## src/rtl/ternary_serial_adder_if.sv

```systemverilog
// Bus bundle for ternary_serial_adder: request side (start plus operands) and
// result side (status plus sum/carry-out). Trits are 2-bit codes:
// 2'b10 = -1, 2'b00 = 0, 2'b01 = +1, 2'b11 = invalid.
//   start : begin an addition (sampled in IDLE/DONE only)
//   a, b  : operands, trit i at [2i+1:2i], trit 0 least significant
//   cin   : carry-in trit
//   busy  : trits being processed
//   done  : result valid (one cycle)
//   sum   : result trits, same layout as a
//   cout  : carry-out trit
//   err   : an invalid code was seen in the latched operands
interface ternary_serial_adder_if #(
  parameter int unsigned WIDTH = 9
);
  logic                 start;
  logic [2*WIDTH-1:0]   a;
  logic [2*WIDTH-1:0]   b;
  logic [1:0]           cin;
  logic                 busy;
  logic                 done;
  logic [2*WIDTH-1:0]   sum;
  logic [1:0]           cout;
  logic                 err;

  modport master (
    output start, a, b, cin,
    input  busy, done, sum, cout, err
  );

  modport slave (
    input  start, a, b, cin,
    output busy, done, sum, cout, err
  );
endinterface

```

## src/rtl/ternary_serial_adder.sv

```systemverilog
// Bit-serial balanced-ternary adder: one full-adder stage with a registered
// carry, one trit per cycle, least significant trit first.
//   clk : rising-edge clock
//   rst : synchronous active-high reset
//   bus : ternary_serial_adder_if slave (start/a/b/cin in, busy/done/sum/cout/err out)
module ternary_serial_adder #(
  parameter int unsigned WIDTH = 9
) (
  input  logic                 clk,
  input  logic                 rst,
  ternary_serial_adder_if.slave bus
);

  localparam int unsigned VEC_W = 2 * WIDTH;
  localparam int unsigned IDX_W = $clog2(WIDTH);
  localparam logic [IDX_W-1:0] LAST_IDX = IDX_W'(WIDTH - 1);

  typedef enum logic [1:0] {
    ST_IDLE = 2'd0,
    ST_RUN  = 2'd1,
    ST_DONE = 2'd2
  } state_t;

  state_t              r_state;
  logic [VEC_W-1:0]    r_a;
  logic [VEC_W-1:0]    r_b;
  logic [VEC_W-1:0]    r_sum;
  logic [1:0]          r_carry;
  logic [1:0]          r_cout;
  logic                r_cin_bad;
  logic [IDX_W-1:0]    r_idx;
  logic                r_busy;
  logic                r_done;
  logic                r_err;

  logic [IDX_W:0]      w_pos;
  logic [1:0]          w_ta;
  logic [1:0]          w_tb;
  logic signed [2:0]   w_s;
  logic signed [2:0]   w_digit;
  logic signed [2:0]   w_carry_nxt;
  logic                w_bad;

  // Code to value; the invalid code reads as 0.
  function automatic logic signed [2:0] trit_val(input logic [1:0] t);
    if (t == 2'b01) return 3'sd1;
    if (t == 2'b10) return -3'sd1;
    return 3'sd0;
  endfunction

  // Value (-1..+1) to code; only valid codes are produced.
  function automatic logic [1:0] trit_enc(input logic signed [2:0] v);
    if (v == 3'sd1)  return 2'b01;
    if (v == -3'sd1) return 2'b10;
    return 2'b00;
  endfunction

  // Bit offset of the current trit.
  assign w_pos = {r_idx, 1'b0};
  assign w_ta  = r_a[w_pos +: 2];
  assign w_tb  = r_b[w_pos +: 2];

  // Balanced-ternary full adder: column sum -3..+3 folded into digit and carry.
  always_comb begin
    w_s         = trit_val(w_ta) + trit_val(w_tb) + trit_val(r_carry);
    w_digit     = w_s;
    w_carry_nxt = 3'sd0;
    if (w_s > 3'sd1) begin
      w_digit     = w_s - 3'sd3;
      w_carry_nxt = 3'sd1;
    end else if (w_s < -3'sd1) begin
      w_digit     = w_s + 3'sd3;
      w_carry_nxt = -3'sd1;
    end
  end

  // An invalid cin was already zeroed at start; it is flagged with the first trit.
  assign w_bad = (w_ta == 2'b11) | (w_tb == 2'b11) | ((r_idx == '0) & r_cin_bad);

  // Control FSM and datapath registers.
  always_ff @(posedge clk) begin
    if (rst) begin
      r_state   <= ST_IDLE;
      r_a       <= '0;
      r_b       <= '0;
      r_sum     <= '0;
      r_carry   <= 2'b00;
      r_cout    <= 2'b00;
      r_cin_bad <= 1'b0;
      r_idx     <= '0;
      r_busy    <= 1'b0;
      r_done    <= 1'b0;
      r_err     <= 1'b0;
    end else begin
      case (r_state)
        ST_IDLE, ST_DONE: begin
          if (bus.start) begin
            r_state   <= ST_RUN;
            r_a       <= bus.a;
            r_b       <= bus.b;
            r_carry   <= (bus.cin == 2'b11) ? 2'b00 : bus.cin;
            r_cin_bad <= (bus.cin == 2'b11);
            r_idx     <= '0;
            r_sum     <= '0;
            r_cout    <= 2'b00;
            r_err     <= 1'b0;
            r_busy    <= 1'b1;
            r_done    <= 1'b0;
          end else begin
            r_state <= ST_IDLE;
            r_done  <= 1'b0;
          end
        end

        ST_RUN: begin
          r_sum[w_pos +: 2] <= trit_enc(w_digit);
          r_carry           <= trit_enc(w_carry_nxt);
          r_err             <= r_err | w_bad;
          r_idx             <= r_idx + IDX_W'(1);
          if (r_idx == LAST_IDX) begin
            r_state <= ST_DONE;
            r_cout  <= trit_enc(w_carry_nxt);
            r_busy  <= 1'b0;
            r_done  <= 1'b1;
          end
        end

        default: begin
          r_state <= ST_IDLE;
          r_busy  <= 1'b0;
          r_done  <= 1'b0;
        end
      endcase
    end
  end

  assign bus.busy = r_busy;
  assign bus.done = r_done;
  assign bus.sum  = r_sum;
  assign bus.cout = r_cout;
  assign bus.err  = r_err;

endmodule
```

## src/flat_wrapper.sv

```systemverilog
// flat-port wrapper written by rule: the top's interface ports become plain ports
module ternary_serial_adder_flat 
#(
  parameter int unsigned WIDTH = 9
)
  (clk, rst, bus_start, bus_a, bus_b, bus_cin, bus_busy, bus_done, bus_sum, bus_cout, bus_err);
  ternary_serial_adder_if #(.WIDTH(WIDTH)) bus_i ();
  input  logic clk;
  input  logic rst;
  input wire logic [$bits(bus_i.start)-1:0] bus_start;
  input wire logic [$bits(bus_i.a)-1:0] bus_a;
  input wire logic [$bits(bus_i.b)-1:0] bus_b;
  input wire logic [$bits(bus_i.cin)-1:0] bus_cin;
  output wire logic [$bits(bus_i.busy)-1:0] bus_busy;
  output wire logic [$bits(bus_i.done)-1:0] bus_done;
  output wire logic [$bits(bus_i.sum)-1:0] bus_sum;
  output wire logic [$bits(bus_i.cout)-1:0] bus_cout;
  output wire logic [$bits(bus_i.err)-1:0] bus_err;
  assign bus_i.start = bus_start;
  assign bus_i.a = bus_a;
  assign bus_i.b = bus_b;
  assign bus_i.cin = bus_cin;
  assign bus_busy = bus_i.busy;
  assign bus_done = bus_i.done;
  assign bus_sum = bus_i.sum;
  assign bus_cout = bus_i.cout;
  assign bus_err = bus_i.err;
  ternary_serial_adder #(.WIDTH(WIDTH)) u_core (.clk(clk), .rst(rst), .bus(bus_i));
endmodule
```

## config.mk

```make
export PLATFORM = ihp-sg13g2
export DESIGN_NAME = ternary_serial_adder_flat
export DESIGN_NICKNAME = d
export VERILOG_FILES = /design/src/rtl/ternary_serial_adder_if.sv /design/src/rtl/ternary_serial_adder.sv /design/src/flat_wrapper.sv
export SDC_FILE = /design/constraint.sdc
export NUM_CORES = 1
export LEC_CHECK = 0
export BUFFER_PORTS_ARGS = -buffer_cell sg13g2_buf_4
export CAP_MARGIN = 20
export CELL_PAD_IN_SITES_DETAIL_PLACEMENT = 2
export CELL_PAD_IN_SITES_GLOBAL_PLACEMENT = 2
export CORE_MARGIN = 30
export CORE_UTILIZATION = 35
export CTS_CLUSTER_DIAMETER = 30
export DETAILED_ROUTE_END_ITERATION = 8
export PLACE_DENSITY_LB_ADDON = 0.1
export SYNTH_ARGS = -nofsm -noshare
export SYNTH_HDL_FRONTEND = slang
export SYNTH_SLANG_ARGS = --single-unit
export TNS_END_PERCENT = 100
```

## constraint.sdc

```tcl
create_clock -name clk -period 2 [get_ports clk]
set_input_delay 0 -clock clk [delete_from_list [all_inputs] [get_ports clk]]
set_output_delay 0 -clock clk [all_outputs]
set_load 0.03 [all_outputs]
```

======== Yosys cells after proc, flatten, opt, wreduce, memory -nomap -nowiden ========
Cells that the tools add are included.
cells by class
  muxes and demuxes ....................... 77
  multipliers ............................. 0
  $lt $le $gt $ge ......................... 2
  div/mod/pow operators ................... 0
  add/sub/neg operators ................... 6
  reduce and logical (&&, ||, !) cells .... 9
  shift-type cells ........................ 4
  equal/unequal tests ..................... 18
  bitwise gates (word level) .............. 5
operator list
  cell                      count
  $mux W3                   16
  $pmux W18 S2              1
  $shiftx A18 B6 Y2         2
  $mux W1                   34
  $mux W2                   17
  $bwmux W18                1
  $mux W18                  1
  $shift A2 B7 Y18 const A  1
  $shiftx A2 B7 Y18         1
  $eq A2 B2 Y1 const B      7
  $pmux W2 S2               3
  $eq A2 B1 Y1 const B      4
  $pmux W4 S2               1
  $neg A5 Y7                1
  $add A3 B3 Y3             2
  $eq A3 B1 Y1 const B      2
  $eq A3 B2 Y1 const B      2
  $reduce_and A2 Y1         3
  $add A4 B1 Y4 const B     1
  $eq A4 B4 Y1 const B      1
  $logic_not A4 Y1          1
  $mux W4                   1
  $pmux W1 S2               2
  $reduce_or A2 Y1          2
  12 further kinds          14
word-level totals
  input bits .............................. 41
  word-level logic and storage cells ...... 132
  bits in latches ......................... 0
  memory bits (read-only) ................. 0
  output and inout bits ................... 23
  RAM bits ................................ 0
  memories ................................ 0
  register bits ........................... 68

======== Logic depth before layout (Yosys ltp) ========
  word-level depth ........................ 25
  depth in mapped cells ................... 12
  mapped depth without buffers ............ 8

======== Least setup slack after synthesis ========
No wires, ideal clock.
  kind .................................... register to register
  from .................................... register u_core.r_idx[1]
  to ...................................... register u_core.r_sum[15], in the netlist u_core.bus.sum[15]
  period minus slack after synthesis ...... 1.729 ns
  data arrival time ....................... 1.590 ns
  path slack .............................. 0.271 ns
  buffers on the path ..................... 2
  cell stages (with the launch flop) ...... 11
  data required time ...................... 1.862 ns
  library setup time ...................... 0.138 ns
  cell sequence ........................... dfrbpq_1 > buf_16 > mux2_1 > mux4_1 > a21oi_2 > and3_1 > buf_8 > a22oi_1 > nor4_2 > nor3_1 > a221oi_1
on the way
  longest elaborated chain between the ends .. 23
  elaborated cells on any way between the ends .. 45
  classes of those cells .................. add/sub: 5; order compare: 2; eq/ne: 6; shift: 4; mux: 28
ends and longest elaborated chain
  item                                           RTL line                                                source
  start, declared                                ternary_serial_adder.sv:31                              logic [IDX_W-1:0] r_idx;
  start signal, assigned                         ternary_serial_adder.sv:119                             r_idx <= r_idx + IDX_W'(1);
  $shiftx A18 B6 Y2, on equally long branches    ternary_serial_adder.sv:60, ternary_serial_adder.sv:61
  $eq A2 B2 Y1                                   ternary_serial_adder.sv:47                              if (t == 2'b10) return -3'sd1;
  $mux W1 (2 in a row)                           ternary_serial_adder.sv:47
  $mux W3                                        ternary_serial_adder.sv:48                              return 3'sd0;
  $mux W3                                        ternary_serial_adder.sv:47
  $add A3 B3 Y3 (2 in a row)                     ternary_serial_adder.sv:65                              w_s = trit_val(w_ta) + trit_val(w_tb) + trit_val(r_carry);
  $add A3 B3 Y3 or $lt A3 B1 Y1 (tied branches)  ternary_serial_adder.sv:72, ternary_serial_adder.sv:71
  $mux W3                                        ternary_serial_adder.sv:71                              end else if (w_s < -3'sd1) begin
  [5 not listed]                                 --
  $mux W1                                        ternary_serial_adder.sv:82                              if (rst) begin
  $mux W2                                        ternary_serial_adder.sv:55                              return 2'b00;
  $mux W2                                        ternary_serial_adder.sv:54                              if (v == -3'sd1) return 2'b10;
  $mux W2                                        ternary_serial_adder.sv:95                              case (r_state)
  $mux W2                                        ternary_serial_adder.sv:82
  $shiftx A2 B7 Y18                              ternary_serial_adder.sv:116                             r_sum[w_pos +: 2] <= trit_enc(w_digit);
  $bwmux W18 (*)                                 ternary_serial_adder.sv:116
  $pmux W18 S2 (*)                               ternary_serial_adder.sv:95
  end signal, assigned by index                  ternary_serial_adder.sv:116
  end, declared                                  ternary_serial_adder.sv:27                              logic [VEC_W-1:0] r_sum;
Mark *: on every way between the ends. The rest lies on a longest branch, timed or not. The select of a mux whose other input is x is not followed.
A chain may end at the register's enable or synchronous reset.

======== Worst setup path in the final report ========
  from .................................... register u_core.r_idx[1]
  to ...................................... register u_core.r_sum[10], in the netlist u_core.bus.sum[10]
Same word-level chain as after synthesis.

==> results.json <==
{
  "setup_viol_count_final": 0,
  "p_int_mw": 3.33,
  "drive_gt1_share_pct": 17.4,
  "worst_slew_pin_slew_ns": 0.356,
  "row_count": 37,
  "place.gp.congestion": 0.508,
  "arrival_ns": 2.07,
  "reg2reg_depth": 11,
  "combPwrFrac_pct": 10.5,
  "fin_ws_ns": 0.0819,
  "die_w_um": 203,
  "hold_viol_final": 0,
  "ir_worst_vdd_mv": 12.2,
  "yosys-top-cells-area": "dfrbpq_1 (47%), nand2_1 (12%), a21oi_1 (6.5%)",
  "clock_latency_ns": 0.29,
  "final_cells": 684,
  "clkSlewWorstSetupHoldPaths_ns": 0.03,
  "p_sw_uw": 790,
  "dp.cells": 603,
  "grt_max_degree": 17,
  "netlist_area_mm2": 0.00712,
  "route.detailed.drc": 0,
  "synth_seq_cells": 68,
  "place_hpwl_mm": 14.8,
  "syn2layout_area_growth_pct": 43.6,
  "pwr-share-clk_pct": 42.5,
  "htreeDepth": 4,
  "avgSynthCellArea_um2": 15.8,
  "hold_path_class": "input port to flop",
  "max_slew_margin_pct": 85.8,
  "seqPwrFrac_pct": 47.1,
  "fin_crit_ns": 1.92,
  "slowest_delay_ns": 0.26,
  "yosys_warnings": 1,
  "taps": 0,
  "hold_end": "u_core.r_a[2]",
  "antenna_found_initial": 0,
  "critPathBufInv": 4,
  "switching_share_pct": 19.2,
  "whs_ns": 0.0756,
  "synthFlopType": "dfrbpq_1",
  "vias": 3849,
  "endpoint_kind": "flop",
  "holdPathStages": 4,
  "power-per-cell-area_mw_per_mm2": 403,
  "wl_per_cell_um": 28.4,
  "dr.pass1.iters": 4,
  "fillCellCount": 1246,
  "dieArea_mm2": 0.0411,
  "yosys-top-cells-count": "nand2_1 (120), dfrbpq_1 (68), a21oi_1 (51), nor2_1 (30), a221oi_1 (28)",
  "detail_route.vias_per_cell": 5.63,
  "cap_violations": 0,
  "grt_overflow": 0,
  "grt_first_pass_wirelength_mm": 30.5,
  "routed_wl_mm": 19.4,
  "cts_root_buf": "buf_8",
  "status": "finished, violations left",
  "antennaDiodeCount": 0,
  "crit_fanout": 8,
  "skew_ns": 0.00751,
  "yosysMostFrequentCell": "nand2_1",
  "cts_tree": "built",
  "io_buffers": 63,
  "rrSetupSlack_ns": 0.08,
  "core_area_mm2": 0.0199,
  "hold_start": "bus_start",
  "io_pins": 64,
  "yosysSeqAreaShare_pct": 46.8,
  "initial_utilization_pct": 35.8,
  "drv_slew": 0,
  "required_ns": 2.15,
  "first_global_vias": 4281,
  "crit_chain": "buf_8 -> mux2_1 -> mux4_1 -> buf_1 -> a21oi_2 -> buf_2 -> nand2_1 -> a221oi_1 -> nor4_2 -> buf_2 -> a221oi_1",
  "post-route-period-util_pct": 95.9,
  "cts.sinks": 68,
  "cp_slowest_cell": "mux4_1",
  "critPathLaunchType": "flop",
  "timing.setup.tns_ns": 0,
  "max_clock_freq_ghz": 0.521,
  "ant_nets": 0,
  "crit_family": "buffers and inverters",
  "power_mw": 4.12,
  "drv_fanout": 1,
  "synth.largest_area_cell": "dfrbpq_1",
  "drtIter0Drc": 164,
  "power_leakage_nw": 662,
  "fin_nets": 715,
  "syn_inst": 451,
  "worstSetupPathType": "flop to flop",
  "clockBufferDepth": 2,
  "r2r-start": "u_core.r_idx[1]",
  "die-height_um": 203,
  "synth_top_area_share_pct": 46.8,
  "r2r_end": "u_core.bus.sum[10]",
  "cts_inserted_buffers": 17,
  "pre_cts_ws_ns": -0.125,
  "track_usage_pct": 6.40,
  "violations": "max-fanout violations",
  "synth.distinct_cells": 33
}
[cell usage in the layout (no fill, tap or decap), drive strengths merged]
cell type / Yosys / final
a21oi: 53 / 53
o21ai: 11 / 11
tiehi: 1 / 68
nand2: 120 / 120
dfrbpq: 68 / 68
inv: 8 / 20
nor2b: 6 / 6
and4: 2 / 2
nor2: 33 / 33
nor4: 3 / 3
xnor2: 3 / 3
buf: 39 / 153
nor3: 23 / 23
a221oi: 28 / 28
a21o: 4 / 4
mux2: 13 / 13
nand4: 3 / 3
or4: 5 / 5
nand2b: 2 / 2
or2: 1 / 1
a22oi: 4 / 4
and3: 7 / 7
and2: 3 / 3
mux4: 4 / 4
nand3: 7 / 7
dlygate4sd3: 0 / 40
[cell type report]
type	count	area (um^2)	share of cell area (%)
clock buffers	17	749	7.33
clock inverters	12	65.3	0.639
inverters	8	47.2	0.461
multi-input cells	335	3360	32.9
flip-flops and latches	68	3330	32.6
tie cells	68	494	4.83
repair buffers	176	2170	21.3
[tightest hold or removal path, stage by stage]
cell,delay (ns)
buf_4,0.06
nor2b_1,0.15
nand2_1,0.07
a21oi_1,0.05
[metal layers]
layer | share of wire [%] | track usage, % | vias up | wire length (um)
Metal3 | 41 | 9.50 | 44 | 7970
Metal5 | 0 | 0 | - | 0
Metal2 | 58 | 16.9 | 1775 | 11200
Metal4 | 1.4 | 0 | 0 | 264
Metal1 | - | - | 2030 | -
[state kept, by name, indices dropped and copies added (netlist names)]
signal            cells
u_core.bus.sum       18
u_core.bus.cout       2
u_core.bus.err        1
u_core.bus.done       1
u_core.r_cin_bad      1
u_core.r_b           18
u_core.r_carry        2
u_core.bus.busy       1
u_core.r_a           18
u_core.r_state        2
u_core.r_idx          4
[repair_timing]
item                                   4_1_cts  5_1_grt
hold buffers                                40        0
gates resized for setup                      4       12
pin swaps                                    1        5
setup buffers                                1       11
endpoints found under the hold margin       39        0
setup endpoints to repair                   18       16
[worst max-delay path by stage]
stage / depth (start not counted) / slack (ns) / from / to
finish: 11 / 0.08 / u_core.r_idx[1] / u_core.bus.sum[10]
global route: 11 / -0.03 / u_core.r_idx[1] / u_core.bus.sum[12]
CTS: 9 / 0.02 / u_core.r_idx[0] / u_core.bus.sum[13]
detailed placement: 9 / -0.13 / u_core.r_idx[0] / u_core.bus.sum[13]
global placement: 9 / -0.07 / u_core.r_idx[0] / u_core.bus.sum[0]
floorplan: 10 / 0.27 / u_core.r_idx[1] / u_core.bus.sum[15]
[metrics by stage]
| step | area, um^2 | util, % |
|---|---|---|
| after floorplan | 7610 | - |
| after detailed placement | 8610 | 43.3 |
| after global placement | 8610 | 43.3 |
| after CTS | 10100 | 50.8 |
| final | 10200 | 51.5 |
| after global routing | 10200 | 51.5 |
[cell families (layout without fill, tap and decap cells)]
family	Yosys count	count (layout)	synth area share, %
muxes	17	17	5.45
DFF	68	68	46.8
other	1	68	0.102
AOI/OAI and AO/OA	100	100	15.3
xor gates and xnor gates	3	3	0.612
and+or+nand+nor	215	215	25.3
buffers and inverters	47	213	6.45
[power by group through the flow]
stage                     clock, mW  combinational, mW  sequential, mW
final                          1.75              0.431            1.94
after global routing           1.82              0.475            1.94
after CTS                      1.78              0.412            1.94
after detailed placement          0              0.357            1.95
after global placement            0              0.349            1.95
after floorplan                   0              0.220            1.94
(Power assumes the default switching activity.)
